Note: the PDK is modified. The flow below ran on ASAP7 with modified .lib files, in which the cells' delays, pin capacitances and power were randomly rescaled. The results are therefore not those of the original ASAP7. The other PDK files (.lef, .gds, wire RC) are unchanged.

==> config.mk <==
export PLATFORM = asap7
export DESIGN_NAME = counter_mod
export DESIGN_NICKNAME = d
export VERILOG_FILES = /design/src/rtl/counter_mod.sv
export SDC_FILE = /design/constraint.sdc
export NUM_CORES = 1
export LEC_CHECK = 0
export ABC_AREA = 1
export BC_NLDM_LIB_FILES = /design/modified/asap7sc7p5t_AO_RVT_FF_nldm_211120.lib /design/modified/asap7sc7p5t_INVBUF_RVT_FF_nldm_220122.lib /design/modified/asap7sc7p5t_OA_RVT_FF_nldm_211120.lib /design/modified/asap7sc7p5t_SIMPLE_RVT_FF_nldm_211120.lib /design/modified/asap7sc7p5t_SEQ_RVT_FF_nldm_220123.lib
export BUFFER_PORTS_ARGS = -buffer_cell BUFx4_ASAP7_75t_R
export CORE_AREA = 0.8 0.8 5.2 5.4
export CORNER = BC
export CTS_CLUSTER_DIAMETER = 50
export DETAILED_ROUTE_END_ITERATION = 10
export DIE_AREA = 0 0 6 6.2
export PLACE_DENSITY = 0.78
export SLEW_MARGIN = 5
export SYNTH_ARGS = -nofsm -noshare
export SYNTH_HDL_FRONTEND = slang
export SYNTH_SLANG_ARGS = --single-unit
==> constraint.sdc <==
# times in ps, capacitances in fF
create_clock -name clock -period 140 [get_ports clock]
set_clock_uncertainty 10 [all_clocks]
set_input_delay 14 -clock clock [delete_from_list [all_inputs] [get_ports clock]]
set_output_delay 14 -clock clock [all_outputs]
set_load 2 [all_outputs]
==> src/rtl/counter_mod.sv <==
// Modulo-MODULUS counter with parallel load, edge-detected set buttons, a carry pulse and an at_max flag.
// Defining COUNTER_MOD_DOWN_EN adds the setting_down button.
module counter_mod #(
  parameter int MODULUS = 24,
  parameter int WIDTH   = 6,
  parameter int INIT    = 0
) (
  input  logic             clock,
  input  logic             reset,
  input  logic             enable,
  input  logic             load,
  input  logic             data_valid,
  input  logic [WIDTH-1:0] data,
  input  logic             setting_up,
`ifdef COUNTER_MOD_DOWN_EN
  input  logic             setting_down,
`endif
  output logic [WIDTH-1:0] count,
  output logic             carry,
  output logic             at_max
);

  // One extra bit so MODULUS == 2**WIDTH is representable in range compares.
  localparam logic [WIDTH:0]   MOD_EXT  = (WIDTH+1)'(MODULUS);
  localparam logic [WIDTH-1:0] MAX_VAL  = WIDTH'(MODULUS - 1);
  localparam logic [WIDTH-1:0] INIT_VAL = WIDTH'(INIT);

  logic             up_q;
  logic             up_edge;
  logic             dn_edge;
  logic             data_ok;
  logic             count_ok;
  logic [WIDTH-1:0] count_nxt;
  logic             carry_nxt;

  assign up_edge  = setting_up & ~up_q;
  assign data_ok  = {1'b0, data}  < MOD_EXT;
  assign count_ok = {1'b0, count} < MOD_EXT;
  assign at_max   = (count == MAX_VAL);

`ifdef COUNTER_MOD_DOWN_EN
  logic dn_q;
  assign dn_edge = setting_down & ~dn_q;

  always_ff @(posedge clock) begin
    if (reset) dn_q <= 1'b0;
    else       dn_q <= setting_down;
  end
`else
  assign dn_edge = 1'b0;
`endif

  // Set-mode actions never raise carry, so adjusting a field never ripples downstream.
  always_comb begin
    count_nxt = count;
    carry_nxt = 1'b0;
    if (load) begin
      if (data_valid)   count_nxt = data_ok ? data : MAX_VAL;
      else if (up_edge) count_nxt = at_max ? '0 : count + WIDTH'(1);
      else if (dn_edge) count_nxt = (count == '0) ? MAX_VAL : count - WIDTH'(1);
    end else if (!count_ok) begin
      count_nxt = '0;
    end else if (enable) begin
      if (at_max) begin
        count_nxt = '0;
        carry_nxt = 1'b1;
      end else begin
        count_nxt = count + WIDTH'(1);
      end
    end
  end

  always_ff @(posedge clock) begin
    if (reset) begin
      count <= INIT_VAL;
      carry <= 1'b0;
      up_q  <= 1'b0;
    end else begin
      count <= count_nxt;
      carry <= carry_nxt;
      up_q  <= setting_up;
    end
  end

endmodule

==> asap7_excerpts/config.mk <==
# From asap7/config.mk (excerpt)
# A value set with ?= is a default, which the design's own settings replace.
export DONT_USE_CELLS          = *x1p*_ASAP7* *xp*_ASAP7*
export DONT_USE_CELLS          += SDF* ICG*
export PLACE_DENSITY ?= 0.60
export MIN_ROUTING_LAYER       ?= M2
export MIN_CLK_ROUTING_LAYER   ?= M4
export MAX_ROUTING_LAYER       ?= M7
==> asap7_excerpts/tech.lef <==
# From asap7/lef/asap7_tech_1x_201209.lef (excerpt)
LAYER M1
  TYPE ROUTING ;
  DIRECTION VERTICAL ;
  PITCH 0.036 ;
  WIDTH 0.018 ;
END M1
LAYER M2
  TYPE ROUTING ;
  DIRECTION HORIZONTAL ;
  WIDTH 0.018 ;
  PITCH 0.045 0.036 ;
END M2
LAYER M3
  TYPE ROUTING ;
  DIRECTION VERTICAL ;
  PITCH 0.036 ;
  WIDTH 0.018 ;
END M3
LAYER M4
  TYPE ROUTING ;
  DIRECTION HORIZONTAL ;
  PITCH 0.048 ;
  WIDTH 0.024 ;
END M4
LAYER M5
  TYPE ROUTING ;
  DIRECTION VERTICAL ;
  PITCH 0.048 ;
  WIDTH 0.024 ;
END M5
LAYER M6
  TYPE ROUTING ;
  DIRECTION HORIZONTAL ;
  PITCH 0.064 ;
  WIDTH 0.032 ;
END M6
LAYER M7
  TYPE ROUTING ;
  DIRECTION VERTICAL ;
  PITCH 0.064 ;
  WIDTH 0.032 ;
  TYPE ROUTING ;
  DIRECTION VERTICAL ;
END M7
# From asap7/lef/asap7sc7p5t_28_R_1x_220121a.lef (excerpt)
SITE asap7sc7p5t
  CLASS CORE ;
  SIZE 0.054 BY 0.270 ;
END asap7sc7p5t
==> asap7_excerpts/setRC.tcl <==
# From asap7/setRC.tcl (excerpt)
# Resistance in kohm and capacitance in fF, per um of wire. Final timing uses extracted values instead.
set_layer_rc -layer M2 -resistance 4.62311E-02 -capacitance 1.84542E-01
set_layer_rc -layer M3 -resistance 3.63251E-02 -capacitance 1.53955E-01
set_layer_rc -layer M4 -resistance 2.03083E-02 -capacitance 1.89434E-01
set_layer_rc -layer M5 -resistance 1.93005E-02 -capacitance 1.71593E-01
set_layer_rc -layer M6 -resistance 1.18619E-02 -capacitance 1.76146E-01
set_layer_rc -layer M7 -resistance 1.25311E-02 -capacitance 1.47030E-01
set_wire_rc -signal -resistance 3.23151E-02 -capacitance 1.73323E-01
set_wire_rc -clock -resistance 5.13971E-02 -capacitance 1.44549E-01
==> asap7_excerpts/modified/cells.lib <==
/* Modified .lib (not the original ASAP7 values) */
/* Excerpt of the modified library that the flow read. It holds, for a selection of cell families,
   the type with the most instances after synthesis of the first run. Some cells of the worst setup
   path after synthesis of the first run are included. Delay tables are given for some arcs of that
   path, cut to the rows and columns near its slews and loads. The other tables are samples, cut to
   their first index points. Units and nominal conditions, the same in each file, are given once.
   Everything else is left out. */
/* /design/modified/asap7sc7p5t_AO_RVT_FF_nldm_211120.lib (modified) */
library (asap7sc7p5t_AO_RVT_FF_nldm_211120) {
  delay_model : table_lookup;
  capacitive_load_unit (1,ff);
  leakage_power_unit : "1pW";
  time_unit : "1ps";
  voltage_unit : "1V";
  nom_voltage : 0.77;
  lu_table_template (delay_template_7x7_x1) {
    variable_1 : input_net_transition;
    variable_2 : total_output_net_capacitance;
  }
  power_lut_template (power_template_7x7_x1) {
    variable_1 : input_transition_time;
    variable_2 : total_output_net_capacitance;
  }
  cell (AOI21x1_ASAP7_75t_R) {
    area : 0.11664;
    leakage_power () {
      value : 134.924;
    }
    pin (Y) {
      direction : output;
      function : "(!A1 * !B) + (!A2 * !B)";
      timing () {
        related_pin : "A2";
        timing_sense : negative_unate;
        timing_type : combinational;
        cell_rise (delay_template_7x7_x1) {
          index_1 ("10, 20");
          index_2 ("0.36, 0.72");
          values ( \
            "5.90182, 6.66935", \
            "7.14015, 8.04422" \
          );
        }
      }
      internal_power () {
        related_pin : "B";
        when : "(!A1 * !A2)";
        rise_power (power_template_7x7_x1) {
          index_1 ("5, 10, 20");
          index_2 ("0.36, 0.72");
          values ( \
            "0.393008, 0.398794", \
            "0.386394, 0.389604", \
            "0.391531, 0.392679" \
          );
        }
      }
    }
    pin (A1) {
      direction : input;
      capacitance : 1.51254;
      rise_capacitance : 1.4924;
      fall_capacitance : 1.51254;
    }
    pin (A2) {
      direction : input;
      capacitance : 1.32952;
      rise_capacitance : 1.32838;
      fall_capacitance : 1.32952;
    }
    pin (B) {
      direction : input;
      capacitance : 1.51478;
      rise_capacitance : 1.51478;
      fall_capacitance : 1.51174;
    }
  }
}
/* /design/modified/asap7sc7p5t_INVBUF_RVT_FF_nldm_220122.lib (modified) */
library (asap7sc7p5t_INVBUF_RVT_FF_nldm_211120) {
  lu_table_template (delay_template_7x7_x1) {
    variable_1 : input_net_transition;
    variable_2 : total_output_net_capacitance;
  }
  power_lut_template (power_template_7x7_x1) {
    variable_1 : input_transition_time;
    variable_2 : total_output_net_capacitance;
  }
  cell (BUFx6f_ASAP7_75t_R) {
    area : 0.1458;
    leakage_power () {
      value : 495.767;
    }
    pin (Y) {
      direction : output;
      function : "A";
      timing () {
        related_pin : "A";
        timing_sense : positive_unate;
        timing_type : combinational;
        cell_rise (delay_template_7x7_x1) {
          index_1 ("5, 10");
          index_2 ("2.88, 5.76, 11.52");
          values ( \
            "8.16111, 9.40116, 11.5455", \
            "9.3113, 10.5451, 12.6708" \
          );
        }
      }
    }
    pin (A) {
      direction : input;
      capacitance : 1.31983;
      rise_capacitance : 1.31983;
      fall_capacitance : 1.31632;
    }
  }
  cell (INVx1_ASAP7_75t_R) {
    area : 0.04374;
    leakage_power () {
      value : 31.3116;
    }
    pin (Y) {
      direction : output;
      function : "!A";
      timing () {
        related_pin : "A";
        timing_sense : negative_unate;
        timing_type : combinational;
        cell_rise (delay_template_7x7_x1) {
          index_1 ("5, 10");
          index_2 ("0.72, 1.44, 2.88");
          values ( \
            "5.35398, 7.38976, 11.3761", \
            "6.87759, 9.12331, 13.0917" \
          );
        }
      }
      internal_power () {
        related_pin : "A";
        rise_power (power_template_7x7_x1) {
          index_1 ("5, 10, 20");
          index_2 ("0.72, 1.44, 2.88");
          values ( \
            "0.168603, 0.173646, 0.177783", \
            "0.162336, 0.165371, 0.168442", \
            "0.164525, 0.165711, 0.1667" \
          );
        }
      }
    }
    pin (A) {
      direction : input;
      capacitance : 0.881994;
      rise_capacitance : 0.881945;
      fall_capacitance : 0.881994;
    }
  }
}
/* /design/modified/asap7sc7p5t_OA_RVT_FF_nldm_211120.lib (modified) */
library (asap7sc7p5t_OA_RVT_FF_nldm_211120) {
  lu_table_template (delay_template_7x7_x1) {
    variable_1 : input_net_transition;
    variable_2 : total_output_net_capacitance;
  }
  cell (OA211x2_ASAP7_75t_R) {
    area : 0.11664;
    leakage_power () {
      value : 218.641;
    }
    pin (Y) {
      direction : output;
      function : "(A1 * B * C) + (A2 * B * C)";
      timing () {
        related_pin : "A1";
        timing_sense : positive_unate;
        timing_type : combinational;
        cell_rise (delay_template_7x7_x1) {
          index_1 ("5, 10, 20");
          index_2 ("1.44, 2.88, 5.76");
          values ( \
            "22.0693, 25.3576, 30.7887", \
            "23.6877, 26.8669, 32.3241", \
            "26.8038, 30.0602, 35.4969" \
          );
        }
      }
    }
    pin (A1) {
      direction : input;
      capacitance : 0.535754;
      rise_capacitance : 0.531273;
      fall_capacitance : 0.535754;
    }
    pin (A2) {
      direction : input;
      capacitance : 0.564715;
      rise_capacitance : 0.564366;
      fall_capacitance : 0.564715;
    }
    pin (B) {
      direction : input;
      capacitance : 0.432647;
      rise_capacitance : 0.432647;
      fall_capacitance : 0.425988;
    }
    pin (C) {
      direction : input;
      capacitance : 0.442788;
      rise_capacitance : 0.442788;
      fall_capacitance : 0.434751;
    }
  }
}
/* /design/modified/asap7sc7p5t_SIMPLE_RVT_FF_nldm_211120.lib (modified) */
library (asap7sc7p5t_SIMPLE_RVT_FF_nldm_250407) {
  lu_table_template (delay_template_7x7) {
    variable_1 : input_net_transition;
    variable_2 : total_output_net_capacitance;
  }
  cell (AND3x1_ASAP7_75t_R) {
    area : 0.08748;
    cell_leakage_power : 72.2202;
    leakage_power () {
      value : 72.2202;
    }
    pin (Y) {
      direction : output;
      function : "(A * B * C)";
      timing () {
        related_pin : "A";
        timing_sense : positive_unate;
        timing_type : combinational;
        cell_rise (delay_template_7x7) {
          index_1 ("5, 10");
          index_2 ("0.72, 1.44");
          values ( \
            "12.5068, 14.5395", \
            "13.5039, 15.5253" \
          );
        }
      }
    }
    pin (A) {
      direction : input;
      capacitance : 0.653322;
      rise_capacitance : 0.652422;
      fall_capacitance : 0.653322;
    }
    pin (B) {
      direction : input;
      capacitance : 0.612447;
      rise_capacitance : 0.612447;
      fall_capacitance : 0.601276;
    }
    pin (C) {
      direction : input;
      capacitance : 0.645417;
      rise_capacitance : 0.645417;
      fall_capacitance : 0.633478;
    }
  }
  cell (NAND2x1_ASAP7_75t_R) {
    area : 0.08748;
    cell_leakage_power : 144.585;
    leakage_power () {
      value : 144.585;
    }
    pin (Y) {
      direction : output;
      function : "(!A) + (!B)";
    }
    pin (A) {
      direction : input;
      capacitance : 1.11135;
      rise_capacitance : 1.11135;
      fall_capacitance : 1.07667;
    }
    pin (B) {
      direction : input;
      capacitance : 1.11297;
      rise_capacitance : 1.11131;
      fall_capacitance : 1.11297;
    }
  }
  cell (NAND2x2_ASAP7_75t_R) {
    area : 0.1458;
    pin (Y) {
      direction : output;
      function : "(!A) + (!B)";
      timing () {
        related_pin : "B";
        timing_sense : negative_unate;
        timing_type : combinational;
        cell_rise (delay_template_7x7) {
          index_1 ("10, 20, 40");
          index_2 ("5.76, 11.52");
          values ( \
            "12.3653, 19.2173", \
            "15.3278, 22.2024", \
            "20.1945, 28.252" \
          );
        }
      }
    }
    pin (A) {
      direction : input;
      capacitance : 2.16206;
      rise_capacitance : 2.16206;
      fall_capacitance : 2.09728;
    }
    pin (B) {
      direction : input;
      capacitance : 2.28841;
      rise_capacitance : 2.28449;
      fall_capacitance : 2.28841;
    }
  }
  cell (NOR2x1_ASAP7_75t_R) {
    area : 0.08748;
    cell_leakage_power : 45.8729;
    leakage_power () {
      value : 45.8729;
    }
    pin (Y) {
      direction : output;
      function : "(!A * !B)";
    }
    pin (A) {
      direction : input;
      capacitance : 1.20928;
      rise_capacitance : 1.16855;
      fall_capacitance : 1.20928;
    }
    pin (B) {
      direction : input;
      capacitance : 1.22565;
      rise_capacitance : 1.22565;
      fall_capacitance : 1.22348;
    }
  }
  cell (NOR2x2_ASAP7_75t_R) {
    area : 0.1458;
    pin (Y) {
      direction : output;
      function : "(!A * !B)";
      timing () {
        related_pin : "A";
        timing_sense : negative_unate;
        timing_type : combinational;
        cell_fall (delay_template_7x7) {
          index_1 ("20, 40");
          index_2 ("1.44, 2.88");
          values ( \
            "9.64404, 11.718", \
            "12.3998, 15.1276" \
          );
        }
      }
    }
    pin (A) {
      direction : input;
      capacitance : 2.34022;
      rise_capacitance : 2.26305;
      fall_capacitance : 2.34022;
    }
    pin (B) {
      direction : input;
      capacitance : 2.4715;
      rise_capacitance : 2.4715;
      fall_capacitance : 2.46682;
    }
  }
  cell (OR3x2_ASAP7_75t_R) {
    area : 0.10206;
    pin (Y) {
      direction : output;
      function : "(A) + (B) + (C)";
      timing () {
        related_pin : "C";
        timing_sense : positive_unate;
        timing_type : combinational;
        cell_fall (delay_template_7x7) {
          index_1 ("10, 20");
          index_2 ("2.88, 5.76, 11.52, 23.04");
          values ( \
            "17.7926, 20.7627, 25.7604, 34.6932", \
            "18.8607, 21.8352, 26.8269, 35.7684" \
          );
        }
      }
    }
    pin (A) {
      direction : input;
      capacitance : 0.6873;
      rise_capacitance : 0.6873;
      fall_capacitance : 0.686213;
    }
    pin (B) {
      direction : input;
      capacitance : 0.643791;
      rise_capacitance : 0.631357;
      fall_capacitance : 0.643791;
    }
    pin (C) {
      direction : input;
      capacitance : 0.675578;
      rise_capacitance : 0.661886;
      fall_capacitance : 0.675578;
    }
  }
  cell (OR4x1_ASAP7_75t_R) {
    area : 0.10206;
    cell_leakage_power : 65.5585;
    leakage_power () {
      value : 65.5585;
    }
    pin (Y) {
      direction : output;
      function : "(A) + (B) + (C) + (D)";
    }
    pin (A) {
      direction : input;
      capacitance : 0.689777;
      rise_capacitance : 0.689777;
      fall_capacitance : 0.688149;
    }
    pin (B) {
      direction : input;
      capacitance : 0.644327;
      rise_capacitance : 0.632251;
      fall_capacitance : 0.644327;
    }
    pin (C) {
      direction : input;
      capacitance : 0.642951;
      rise_capacitance : 0.629649;
      fall_capacitance : 0.642951;
    }
    pin (D) {
      direction : input;
      capacitance : 0.661965;
      rise_capacitance : 0.647504;
      fall_capacitance : 0.661965;
    }
  }
  cell (XOR2x2_ASAP7_75t_R) {
    area : 0.16038;
    cell_leakage_power : 148.257;
    leakage_power () {
      value : 148.257;
    }
    pin (Y) {
      direction : output;
      function : "(A * !B) + (!A * B)";
      timing () {
        related_pin : "A";
        timing_sense : non_unate;
        timing_type : combinational;
        cell_rise (delay_template_7x7) {
          index_1 ("5, 10, 20");
          index_2 ("1.44, 2.88");
          values ( \
            "21.5932, 24.0099", \
            "22.9649, 25.3854", \
            "25.3503, 27.7729" \
          );
        }
      }
    }
    pin (A) {
      direction : input;
      capacitance : 1.18503;
      rise_capacitance : 1.09328;
      fall_capacitance : 1.18503;
    }
    pin (B) {
      direction : input;
      capacitance : 1.28727;
      rise_capacitance : 1.28727;
      fall_capacitance : 1.27949;
    }
  }
}
/* /design/modified/asap7sc7p5t_SEQ_RVT_FF_nldm_220123.lib (modified) */
library (asap7sc7p5t_SEQ_RVT_FF_nldm_220123) {
  lu_table_template (delay_template_7x7) {
    variable_1 : input_net_transition;
    variable_2 : total_output_net_capacitance;
  }
  power_lut_template (passive_power_template_7x1) {
    variable_1 : input_transition_time;
  }
  cell (DFFHQNx1_ASAP7_75t_R) {
    area : 0.2916;
    leakage_power () {
      value : 296.875;
    }
    pin (QN) {
      direction : output;
      function : "IQN";
      timing () {
        related_pin : "CLK";
        timing_sense : non_unate;
        timing_type : rising_edge;
        cell_rise (delay_template_7x7) {
          index_1 ("5, 10, 20");
          index_2 ("1.44, 2.88, 5.76, 11.52");
          values ( \
            "28.1855, 32.325, 39.2536, 51.3819", \
            "29.3507, 33.4949, 40.4391, 52.5773", \
            "31.331, 35.4697, 42.3995, 54.5268" \
          );
        }
      }
    }
    pin (CLK) {
      direction : input;
      capacitance : 0.50113;
      rise_capacitance : 0.496751;
      fall_capacitance : 0.50113;
      internal_power () {
        when : "(!D * !QN)";
        fall_power (passive_power_template_7x1) {
          index_1 ("5, 10");
          values ( \
            "0.635046, 0.62992" \
          );
        }
      }
    }
    pin (D) {
      direction : input;
      capacitance : 0.596496;
      rise_capacitance : 0.596496;
      fall_capacitance : 0.594486;
    }
    ff (IQN,IQNN) {
      clocked_on : "CLK";
      next_state : "!D";
    }
  }
}
(results with the modified .lib)
The excerpt's cells in the synthesized netlist of the first run
Cells by type: INVx1 (count 14, total area 0.612 um^2); AOI21x1 (count 11, total area 1.283 um^2); DFFHQNx1 (count 8, total area 2.333 um^2); NAND2x1 (count 6, total area 0.525 um^2); NOR2x1 (count 5, total area 0.437 um^2); AND3x1 (count 4, total area 0.350 um^2); XOR2x2 (count 3, total area 0.481 um^2); NAND2x2 (count 3, total area 0.437 um^2); NOR2x2 (count 3, total area 0.437 um^2); OR4x1 (count 2, total area 0.204 um^2); BUFx6f (count 1, total area 0.146 um^2); OA211x2 (count 1, total area 0.117 um^2); OR3x2 (count 1, total area 0.102 um^2); types not in the excerpt (12) (count 22, total area 2.085 um^2); all cells (count 84, total area 9.550 um^2).

Slew, load and delay along the worst setup path after synthesis of the first run
Ideal clock, no wire load.

Kind: reg-to-reg. Launch clock arrival: 0.0 ps.

Arc by arc: DFFHQNx1 (pins CLK->QN, edge in and out rise->rise, input transition 0.0 ps, fanout 3, load capacitance 4.95 fF, arc delay 36.1 ps); NOR2x2 (pins B->Y, edge in and out rise->fall, input transition 28.5 ps, fanout 4, load capacitance 4.55 fF, arc delay 14.0 ps); OR3x2 (pins C->Y, edge in and out fall->fall, input transition 16.4 ps, fanout 5, load capacitance 6.36 fF, arc delay 22.0 ps); NAND2x2 (pins B->Y, edge in and out fall->rise, input transition 14.2 ps, fanout 7, load capacitance 8.57 fF, arc delay 16.9 ps); NOR2x2 (pins A->Y, edge in and out rise->fall, input transition 27.8 ps, fanout 1, load capacitance 1.33 fF, arc delay 10.5 ps); AOI21x1 (pins A2->Y, edge in and out fall->rise, input transition 11.1 ps, fanout 1, load capacitance 0.60 fF, arc delay 6.6 ps).

Data arrival time: 106.2 ps. Data required time: 118.5 ps. Setup slack: 12.3 ps.

(results with the modified .lib)
==> impl_metrics.py, run 1 <==
metrics = {
    "critical_path": {
        "required_ps": 116,
        "critical_path_arrival_ps": 110,
        "cp-startpoint": "count[0]",
        "cpPeakStageDelay_ps": 28,
        "path_buf_inv": 3,
        "cp_cell_sequence": "OR3x2, INVx2, NAND2x1, INVx1, BUFx4",
        "cp_slowest_cell": "DFFHQNx1",
        "r2r_start": "count[4]",
        "endpoint_kind": "primary output",
        "critPathTopFamily": "simple AND/OR/NAND/NOR gates",
        "worstSetupStartpointType": "register",
        "path_class": "register to primary output",
        "critPathMaxFanout": 6,
    },
    "yosys": {
        "avgSynthCellArea_um2": 0.114,
        "synth_cells": 84,
        "ys_seq_area_frac": 0.244,
        "synth_warnings": 1,
        "synth_nets": 96,
        "netlist_area_um2": 9.55,
        "ys_ff_latch": 8,
        "synth_top_cell_by_area": "DFFHQNx1",
        "post-synth-top-area-fraction": 0.244,
        "synth_cell_type_count": 25,
        "ys_top_cells_by_area": "DFFHQNx1 (24%), AOI21x1 (13%), INVx1 (6.4%)",
    },
    "detailed_routing": {
        "drtAntennaViolNets": 0,
        "vias": 739,
        "vias_per_cell": 5.03,
        "drt-total-wl_um": 169,
        "drt_pre_antenna_iters": 2,
        "drcViolationCount": 0,
        "wl_per_cell_um": 1.15,
        "drt_iter0_drc": 3,
    },
    "global_route": {
        "grt_pass1_wl_um": 291,
        "overflow": 0,
        "grt_max_degree": 9,
        "grt_use_m3": 0.128,
        "grt_util_m4": 0.0177,
        "use_m2": 0.127,
        "grt_pass1_vias": 746,
        "busiest_layer": "M3",
        "grt_usage": 0.0630,
    },
    "pwr": {
        "finalPower_uw": 295,
        "irDropWorstVdd_mv": 7.59,
        "p_leak_uw": 0.0134,
        "power.density_nw_per_um2": 22300,
    },
    "job": {
        "drv_cap": 0,
    },
    "sta": {
        "tns_ps": 0,
        "slew_viol_final": 0,
        "post-route-period-util": 0.957,
        "hold_viol": 0,
        "setup_viol": 0,
        "max_freq_ghz": 7.46,
        "tightest_slew_ps": 33.0,
        "post-route-min-period_ps": 134,
        "worst_slack_ps": 5.96,
        "grt_setup_unrepaired": "false",
        "worst_hold_slack_ps": 6.01,
        "maxSlewHeadroom": 0.897,
    },
    "cts": {
        "clkLatencyLatePin_ps": 20,
        "cts_sinks": 8,
        "cts_buffer_depth": 2,
        "cts_tree": "built",
        "clk_pin_slew_ps": 8,
        "cts_buffers": 3,
        "cts-root-buf": "BUFx2",
        "htreeDepth": 1,
    },
    "die": {
        "die-width_um": 6,
        "row_count": 17,
        "coreArea_um2": 20.1,
        "die_h_um": 6.20,
        "initial_utilization": 0.476,
        "dieArea_um2": 37.2,
        "ios": 20,
    },
    "min_path": {
        "min_from": "enable",
        "min_path_type": "input port to register",
    },
    "final_layout": {
        "insertedDiodeCount": 0,
        "drive_above_1_share": 0.522,
        "num-nets-final": 127,
        "fillers": 116,
        "stdcell_area_um2": 13.3,
        "area.growth.synth_to_final_pct": 38.9,
    },
    "placement": {
        "portBuffers": 19,
        "dpl_worst_slack_ps": 8.32,
        "hpwl_um": 141,
        "routabilityCongestion": 0.477,
        "placed_cell_area_um2": 12.5,
    },
    "outcome": {
        "status": "completed",
    },
}
-- layout make-up --
cell class,count,area [µm²],area share
tap,34,0.991,0.0747
timing repair buffer,28,2.70,0.203
sequential,8,2.35,0.177
multi-input combinational,54,6.01,0.453
clock buffer,3,0.219,0.0165
inverter,20,1.01,0.0758
-- through the flow --
stage | utilization | instances
floorplan | - | 84
global placement | 0.624 | 138
detailed placement | 0.624 | 138
CTS | 0.643 | 143
global route | 0.661 | 147
finish | 0.661 | 147
-- path summary, 6_finish.rpt --
check | endpoint | slack (ps) | cells after the start
worst max-delay path | at_max | 6 | 5
worst min-delay path | carry | 6 | 4
worst max register to register | count[4] | 7 | 7
worst min register to register | count[4] | 32 | 2
-- sequential cells by signal, summed over array words and instances, names as in the netlist --
name / flops
carry: 1
up_q: 1
count: 6
-- metal layers --
layer	up-vias	share of wire	wire length (µm)
M7	-	0	0
M1	324	-	-
M2	366	0.36	61
M5	0	0.053	9
M4	11	0.071	12
M6	0	0	0
M3	38	0.50	84
-- worst reg2reg max path, stage by stage (launching register included) --
cell and delay [ps]:
DFFHQNx2 35, BUFx3 13, NOR2x2 10, INVx2 10
AO21x2 18, AND2x2 16, NAND2x1 11, AOI21x1 7
-- layout by cell type, fill, tap and decap left out, drive strengths merged --
cell | netlist | layout
BUF | 2 | 31
INV | 20 | 20
AOI21 | 11 | 11
NAND2 | 9 | 9
DFFHQN | 8 | 8
NOR2 | 8 | 8
AO21 | 8 | 8
AND3 | 4 | 4
XOR2 | 3 | 3
OR4 | 3 | 3
OR3 | 2 | 2
AND2 | 2 | 2
NOR3 | 1 | 1
OR2 | 1 | 1
AO31 | 1 | 1
OA211 | 1 | 1
-- where the power goes --
group	total, µW	switching [µW]	internal (µW)
logic	135	58.4	76.3
clock network	73.5	29.3	44.2
registers	87.2	4.23	82.9
-- what timing repair did --
item | CTS | global route
setup buffers | 0 | 4
gates resized for setup | 2 | 0
setup endpoints to repair | 1 | 1
endpoints found under the hold margin | 1 | 0
hold buffers | 2 | 0
-- synthesized netlist by cell type --
library cell and instances:
BUFx2 1, BUFx6f 1, AO31x2 1, NAND2x1 6, OA211x2 1, NOR3x1 1
AO21x2 4, DFFHQNx1 8, NAND2x2 3, INVx1 14, OR4x1 2, NOR2x2 3
AND2x2 2, OR3x2 1, XOR2x2 3, OR4x2 1, INVx3 1, AND3x1 4
AOI21x1 11, INVx4 1, AO21x1 4, INVx2 4, OR3x1 1, NOR2x1 5
OR2x2 1
-- cells by family after synthesis --
logic type,count (synthesis),share of synthesized area
AOI/OAI and AO/OA,21,0.250
buffers and inverters,22,0.128
and+or+nand+nor,30,0.327
DFF,8,0.244
xor gates and xnor gates,3,0.0504
No activity file was read; power rests on OpenSTA's default activity.
==> run 2: changes to the inputs <==
==> constraint.sdc (replaced) <==
# times in ps, capacitances in fF
create_clock -name clock -period 140 [get_ports clock]
set_clock_uncertainty 10 [all_clocks]
set_input_delay 28 -clock clock [delete_from_list [all_inputs] [get_ports clock]]
set_output_delay 28 -clock clock [all_outputs]
set_load 2 [all_outputs]
(results with the modified .lib)
==> impl_metrics.py, run 2 (synthesized netlist as in run 1, its figures left out) <==
metrics = {
    "detailed_routing": {
        "drt-m2-wl_um": 57,
        "drt_pre_antenna_iters": 2,
        "wl_m4_um": 11,
        "wl_per_cell_um": 1.09,
        "wl_m3_um": 85,
        "drtAntennaViolNets": 0,
        "drt-total-wl_um": 164,
        "top_layer": "M5",
        "drt_iter0_drc": 5,
        "vias": 762,
        "drcViolationCount": 0,
        "vias_per_cell": 5.08,
    },
    "critical_path": {
        "cp_cell_sequence": "INVx2, AND3x1, NAND2x1, INVx1, BUFx4f",
        "endpoint_kind": "primary output",
        "critPathMaxFanout": 2,
        "path_class": "register to primary output",
        "required_ps": 102,
        "worstSetupStartpointType": "register",
        "r2r_slack_ps": 8,
        "cp_slowest_cell": "DFFHQNx2",
        "critical_path_arrival_ps": 101,
        "cpPeakStageDelay_ps": 33,
    },
    "pwr": {
        "power.density_nw_per_um2": 21600,
        "finalPower_uw": 294,
        "p_leak_uw": 0.0146,
        "irDropWorstVdd_mv": 6.74,
    },
    "final_layout": {
        "drive_above_1_share": 0.543,
        "fin_util": 0.677,
        "layout_commonest_cell": "BUFx4",
        "largest_register_ffs": 6,
        "area.growth.synth_to_final_pct": 42.3,
        "insertedDiodeCount": 0,
        "stdcell_area_um2": 13.6,
        "top_register": "count",
        "top_regs": "count x6, carry x1, up_q x1",
        "layout_common_cells": "BUFx4 (18), INVx1 (14), BUFx3 (12)",
        "num-nets-final": 130,
        "stdcell_count": 150,
    },
    "sta": {
        "max_freq_ghz": 7.19,
        "tightest_slew_ps": 30.6,
        "setup_viol": 0,
        "grt_setup_unrepaired": "true",
        "slew_viol_final": 0,
        "hold_viol": 0,
        "post-route-period-util": 0.994,
        "maxSlewHeadroom": 0.905,
        "post-route-min-period_ps": 139,
    },
    "global_route": {
        "grt_pass1_vias": 763,
        "grt_max_degree": 9,
        "grt_usage": 0.0653,
        "grt_pass1_wl_um": 293,
        "overflow": 0,
    },
    "cts": {
        "htreeDepth": 1,
        "cts-root-buf": "BUFx2",
        "clk_pin_slew_ps": 8,
        "cts_buffers": 3,
        "cts_sinks": 8,
        "clkLatencyLatePin_ps": 19,
        "postCtsHoldBufs": 0,
        "cts_tree": "built",
        "cts_buffer_depth": 2,
    },
    "placement": {
        "portBuffers": 19,
        "placed_cell_area_um2": 12.9,
        "post-place-cells": 142,
        "routabilityCongestion": 0.476,
        "hpwl_um": 149,
    },
    "die": {
        "coreArea_um2": 20.1,
        "die_h_um": 6.20,
        "row_count": 17,
        "die-width_um": 6,
        "ios": 20,
        "dieArea_um2": 37.2,
        "initial_utilization": 0.476,
    },
    "outcome": {
        "status": "completed",
    },
    "job": {
        "drv_cap": 0,
    },
    "min_path": {
        "min_path_type": "input port to register",
    },
}
-- run 2: cell types whose count changed in the layout (fill, tap and decap cells not counted) --
| cell | previous run | this run |
|---|---|---|
| BUFx2 | 5 | 3 |
| DFFHQNx2 | 1 | 2 |
| DFFHQNx1 | 7 | 6 |
| BUFx3 | 7 | 12 |
| BUFx4f | 0 | 1 |
| BUFx4 | 19 | 18 |
-- run 2: critical path: cells and delay by family, from the launching register on --
family                 cells  cell delay, ps
flip-flops                 1              33
AND/OR/NAND/NOR            2              23
buffers and inverters      3              25
-- run 2: final timing paths --
kind               from       end  depth (start not counted)
min          setting_up      up_q                          3
max            count[4]    at_max                          5
max reg2reg    count[4]  count[4]                          7
min reg2reg    count[0]  count[0]                          3
-- run 2: per-stage QoR --
stage                     worst slack (ps)  hold WS, ps  TNS (ps)
final                                0.822         13.2         0
after global routing                 -2.62         13.1     -2.62
after CTS                             1.00         12.9         0
after detailed placement              8.14         28.7         0
after global placement                9.07         28.4         0
after floorplan                       12.3         19.7         0
-- run 2: cell type report --
| class | count | area [µm²] |
|---|---|---|
| clock buffers | 3 | 0.219 |
| repair buffers | 31 | 3.00 |
| inverters | 20 | 1.01 |
| multi-input cells | 54 | 6.01 |
| well taps | 34 | 0.991 |
| fillers | 125 | 6.49 |
| flip-flops and latches | 8 | 2.36 |
-- run 2: repair_timing --
action	4_1_cts	5_1_grt
setup endpoints to repair	1	1
gates resized for setup	3	1
pin swaps	1	1
endpoints found under the hold margin	0	0
gates cloned	0	0
setup buffers	5	0
-- run 2: power breakdown --
| part | internal (µW) | leakage (µW) | total, µW | switching, µW |
|---|---|---|---|---|
| clock network | 44.0 | 0.000248 | 71.0 | 27.0 |
| logic | 77.8 | 0.0116 | 135 | 57.7 |
| registers | 83.1 | 0.00272 | 87.6 | 4.54 |
| total | 205 | 0.0146 | 294 | 89.2 |
-- run 2: layer usage --
layer  track usage  up-vias
M1               -      330
M3           0.134       32
M6               0        0
M2           0.127      387
M5          0.0452        0
M7               0        -
M4          0.0142       13
==> run 3: changes to the inputs <==
BUFFER_PORTS_ARGS = -buffer_cell BUFx2_ASAP7_75t_R   (was -buffer_cell BUFx4_ASAP7_75t_R)
(results with the modified .lib)
==> impl_metrics.py, run 3 (synthesized netlist as in run 1, its figures left out) <==
metrics = {
    "sta": {
        "maxSlewHeadroom": 0.896,
        "max_freq_ghz": 7.16,
        "tns_ps": 0,
        "grt_setup_unrepaired": "true",
        "tightest_slew_ps": 33.3,
        "post-route-period-util": 0.997,
        "setup_viol": 0,
        "hold_viol": 0,
        "slew_viol_final": 0,
        "post-route-min-period_ps": 140,
    },
    "global_route": {
        "grt_pass1_vias": 808,
        "grt_pass1_wl_um": 281,
        "grt_usage": 0.0642,
        "overflow": 0,
        "grt_max_degree": 9,
    },
    "placement": {
        "post-place-cells": 141,
        "hpwl_um": 142,
        "portBuffers": 19,
        "placed_cell_area_um2": 12.2,
        "routabilityCongestion": 0.469,
    },
    "min_path": {
        "min_path_cells": 3,
        "min_path_type": "input port to register",
        "hold_end": "up_q",
        "min_from": "setting_up",
    },
    "critical_path": {
        "worstSetupStartpointType": "register",
        "path_buf_inv": 3,
        "r2r_slack_ps": 9,
        "path_class": "register to primary output",
        "rr_worst_depth": 7,
        "r2r-end": "count[4]",
        "endpoint_kind": "primary output",
        "critPathMaxFanout": 3,
        "critical_path_arrival_ps": 102,
        "required_ps": 102,
        "cp_cell_sequence": "OR3x2, INVx2, NAND2x1, INVx1, BUFx3",
        "r2r_start": "count[4]",
        "cp_slowest_cell": "DFFHQNx1",
        "cpPeakStageDelay_ps": 31,
        "critPathTopFamily": "flip-flops",
    },
    "die": {
        "row_count": 17,
        "coreArea_um2": 20.1,
        "die_h_um": 6.20,
        "dieArea_um2": 37.2,
        "ios": 20,
        "die-width_um": 6,
        "initial_utilization": 0.476,
    },
    "detailed_routing": {
        "drt_pre_antenna_iters": 2,
        "vias_per_cell": 5.12,
        "drt-m2-wl_um": 61,
        "wl_per_cell_um": 1.10,
        "wl_m4_um": 9,
        "drcViolationCount": 0,
        "vias": 758,
        "drt_iter0_drc": 7,
        "drtAntennaViolNets": 0,
        "wl_m3_um": 78,
        "drt-total-wl_um": 163,
    },
    "cts": {
        "postCtsHoldBufs": 0,
        "cts_buffer_depth": 2,
        "cts-root-buf": "BUFx2",
        "clk_pin_slew_ps": 9,
        "cts_tree": "built",
        "htreeDepth": 1,
        "cts_buffers": 3,
        "clkLatencyLatePin_ps": 20,
        "cts_sinks": 8,
    },
    "final_layout": {
        "largest_register_ffs": 6,
        "insertedDiodeCount": 0,
        "area.growth.synth_to_final_pct": 34.5,
        "num-nets-final": 128,
        "stdcell_area_um2": 12.8,
        "fillers": 127,
        "ff_latch_area_um2": 2.35,
        "top_regs": "count x6, carry x1, up_q x1",
        "drive_above_1_share": 0.526,
        "layout_common_cells": "BUFx2 (21), INVx1 (14), AOI21x1 (11), BUFx3 (11), DFFHQNx1 (7)",
        "layout_commonest_cell": "BUFx2",
        "top_register": "count",
        "multi_input_area_um2": 6.01,
        "stdcell_count": 148,
    },
    "outcome": {
        "status": "completed",
    },
    "job": {
        "drv_cap": 0,
    },
    "pwr": {
        "p_leak_uw": 0.0130,
        "irDropWorstVdd_mv": 5.53,
        "power.density_nw_per_um2": 21800,
    },
}
run 3: cell types whose count changed in the layout (fill, tap and decap cells not counted):
cell and change:
BUFx4f -1, BUFx3 -1, BUFx2 +18, BUFx4 -18, DFFHQNx1 +1, DFFHQNx2 -1
run 3: stage by stage:
stage	worst slack, ps	hold slack (ps)	utilization	total power [µW]
CTS	-1.76	8.86	0.631	280
detailed placement	5.77	27.6	0.609	204
global placement	5.76	27.8	0.609	203
finish	0.408	9.34	0.640	280
floorplan	12.3	19.7	-	171
global route	-4.67	9.59	0.640	290
run 3: final cells by class:
cell class / count / share of cell area
multi-input combinational: 54 / 0.468
sequential: 8 / 0.183
timing repair buffer: 29 / 0.177
inverter: 20 / 0.0783
tap: 34 / 0.0772
clock buffer: 3 / 0.0170
run 3: tightest hold or removal path, cell delays in order:
cell    delay, ps
BUFx2           9
INVx1           5
NOR2x1          5
run 3: power by group:
part	internal (µW)	switching, µW
clock	44.2	29.8
sequential	83.0	5.02
combinational	62.1	56.4
total	189	91.2
run 3: repair_timing:
action | 4_1_cts | 5_1_grt
setup buffers | 2 | 2
setup endpoints to repair | 1 | 1
pin swaps | 1 | 1
resized for setup | 3 | 0
run 3: per-layer routing:
layer	GRT usage	vias to the layer above	share of wire
M2	0.107	383	0.37
M1	-	326	-
M6	0	0	0
M7	0	-	0
M3	0.137	37	0.48
M4	0.0130	12	0.055
M5	0.0577	0	0.080
run 3: worst max-delay path by stage:
stage / startpoint / cells past startpoint / endpoint
6_report: count[2] / 5 / at_max
3_5_place_dp: load / 7 / count[4]
4_1_cts: count[4] / 5 / at_max
3_3_place_gp: load / 7 / count[4]
2_1_floorplan: count[0] / 4 / at_max
5_1_grt: count[4] / 5 / at_max
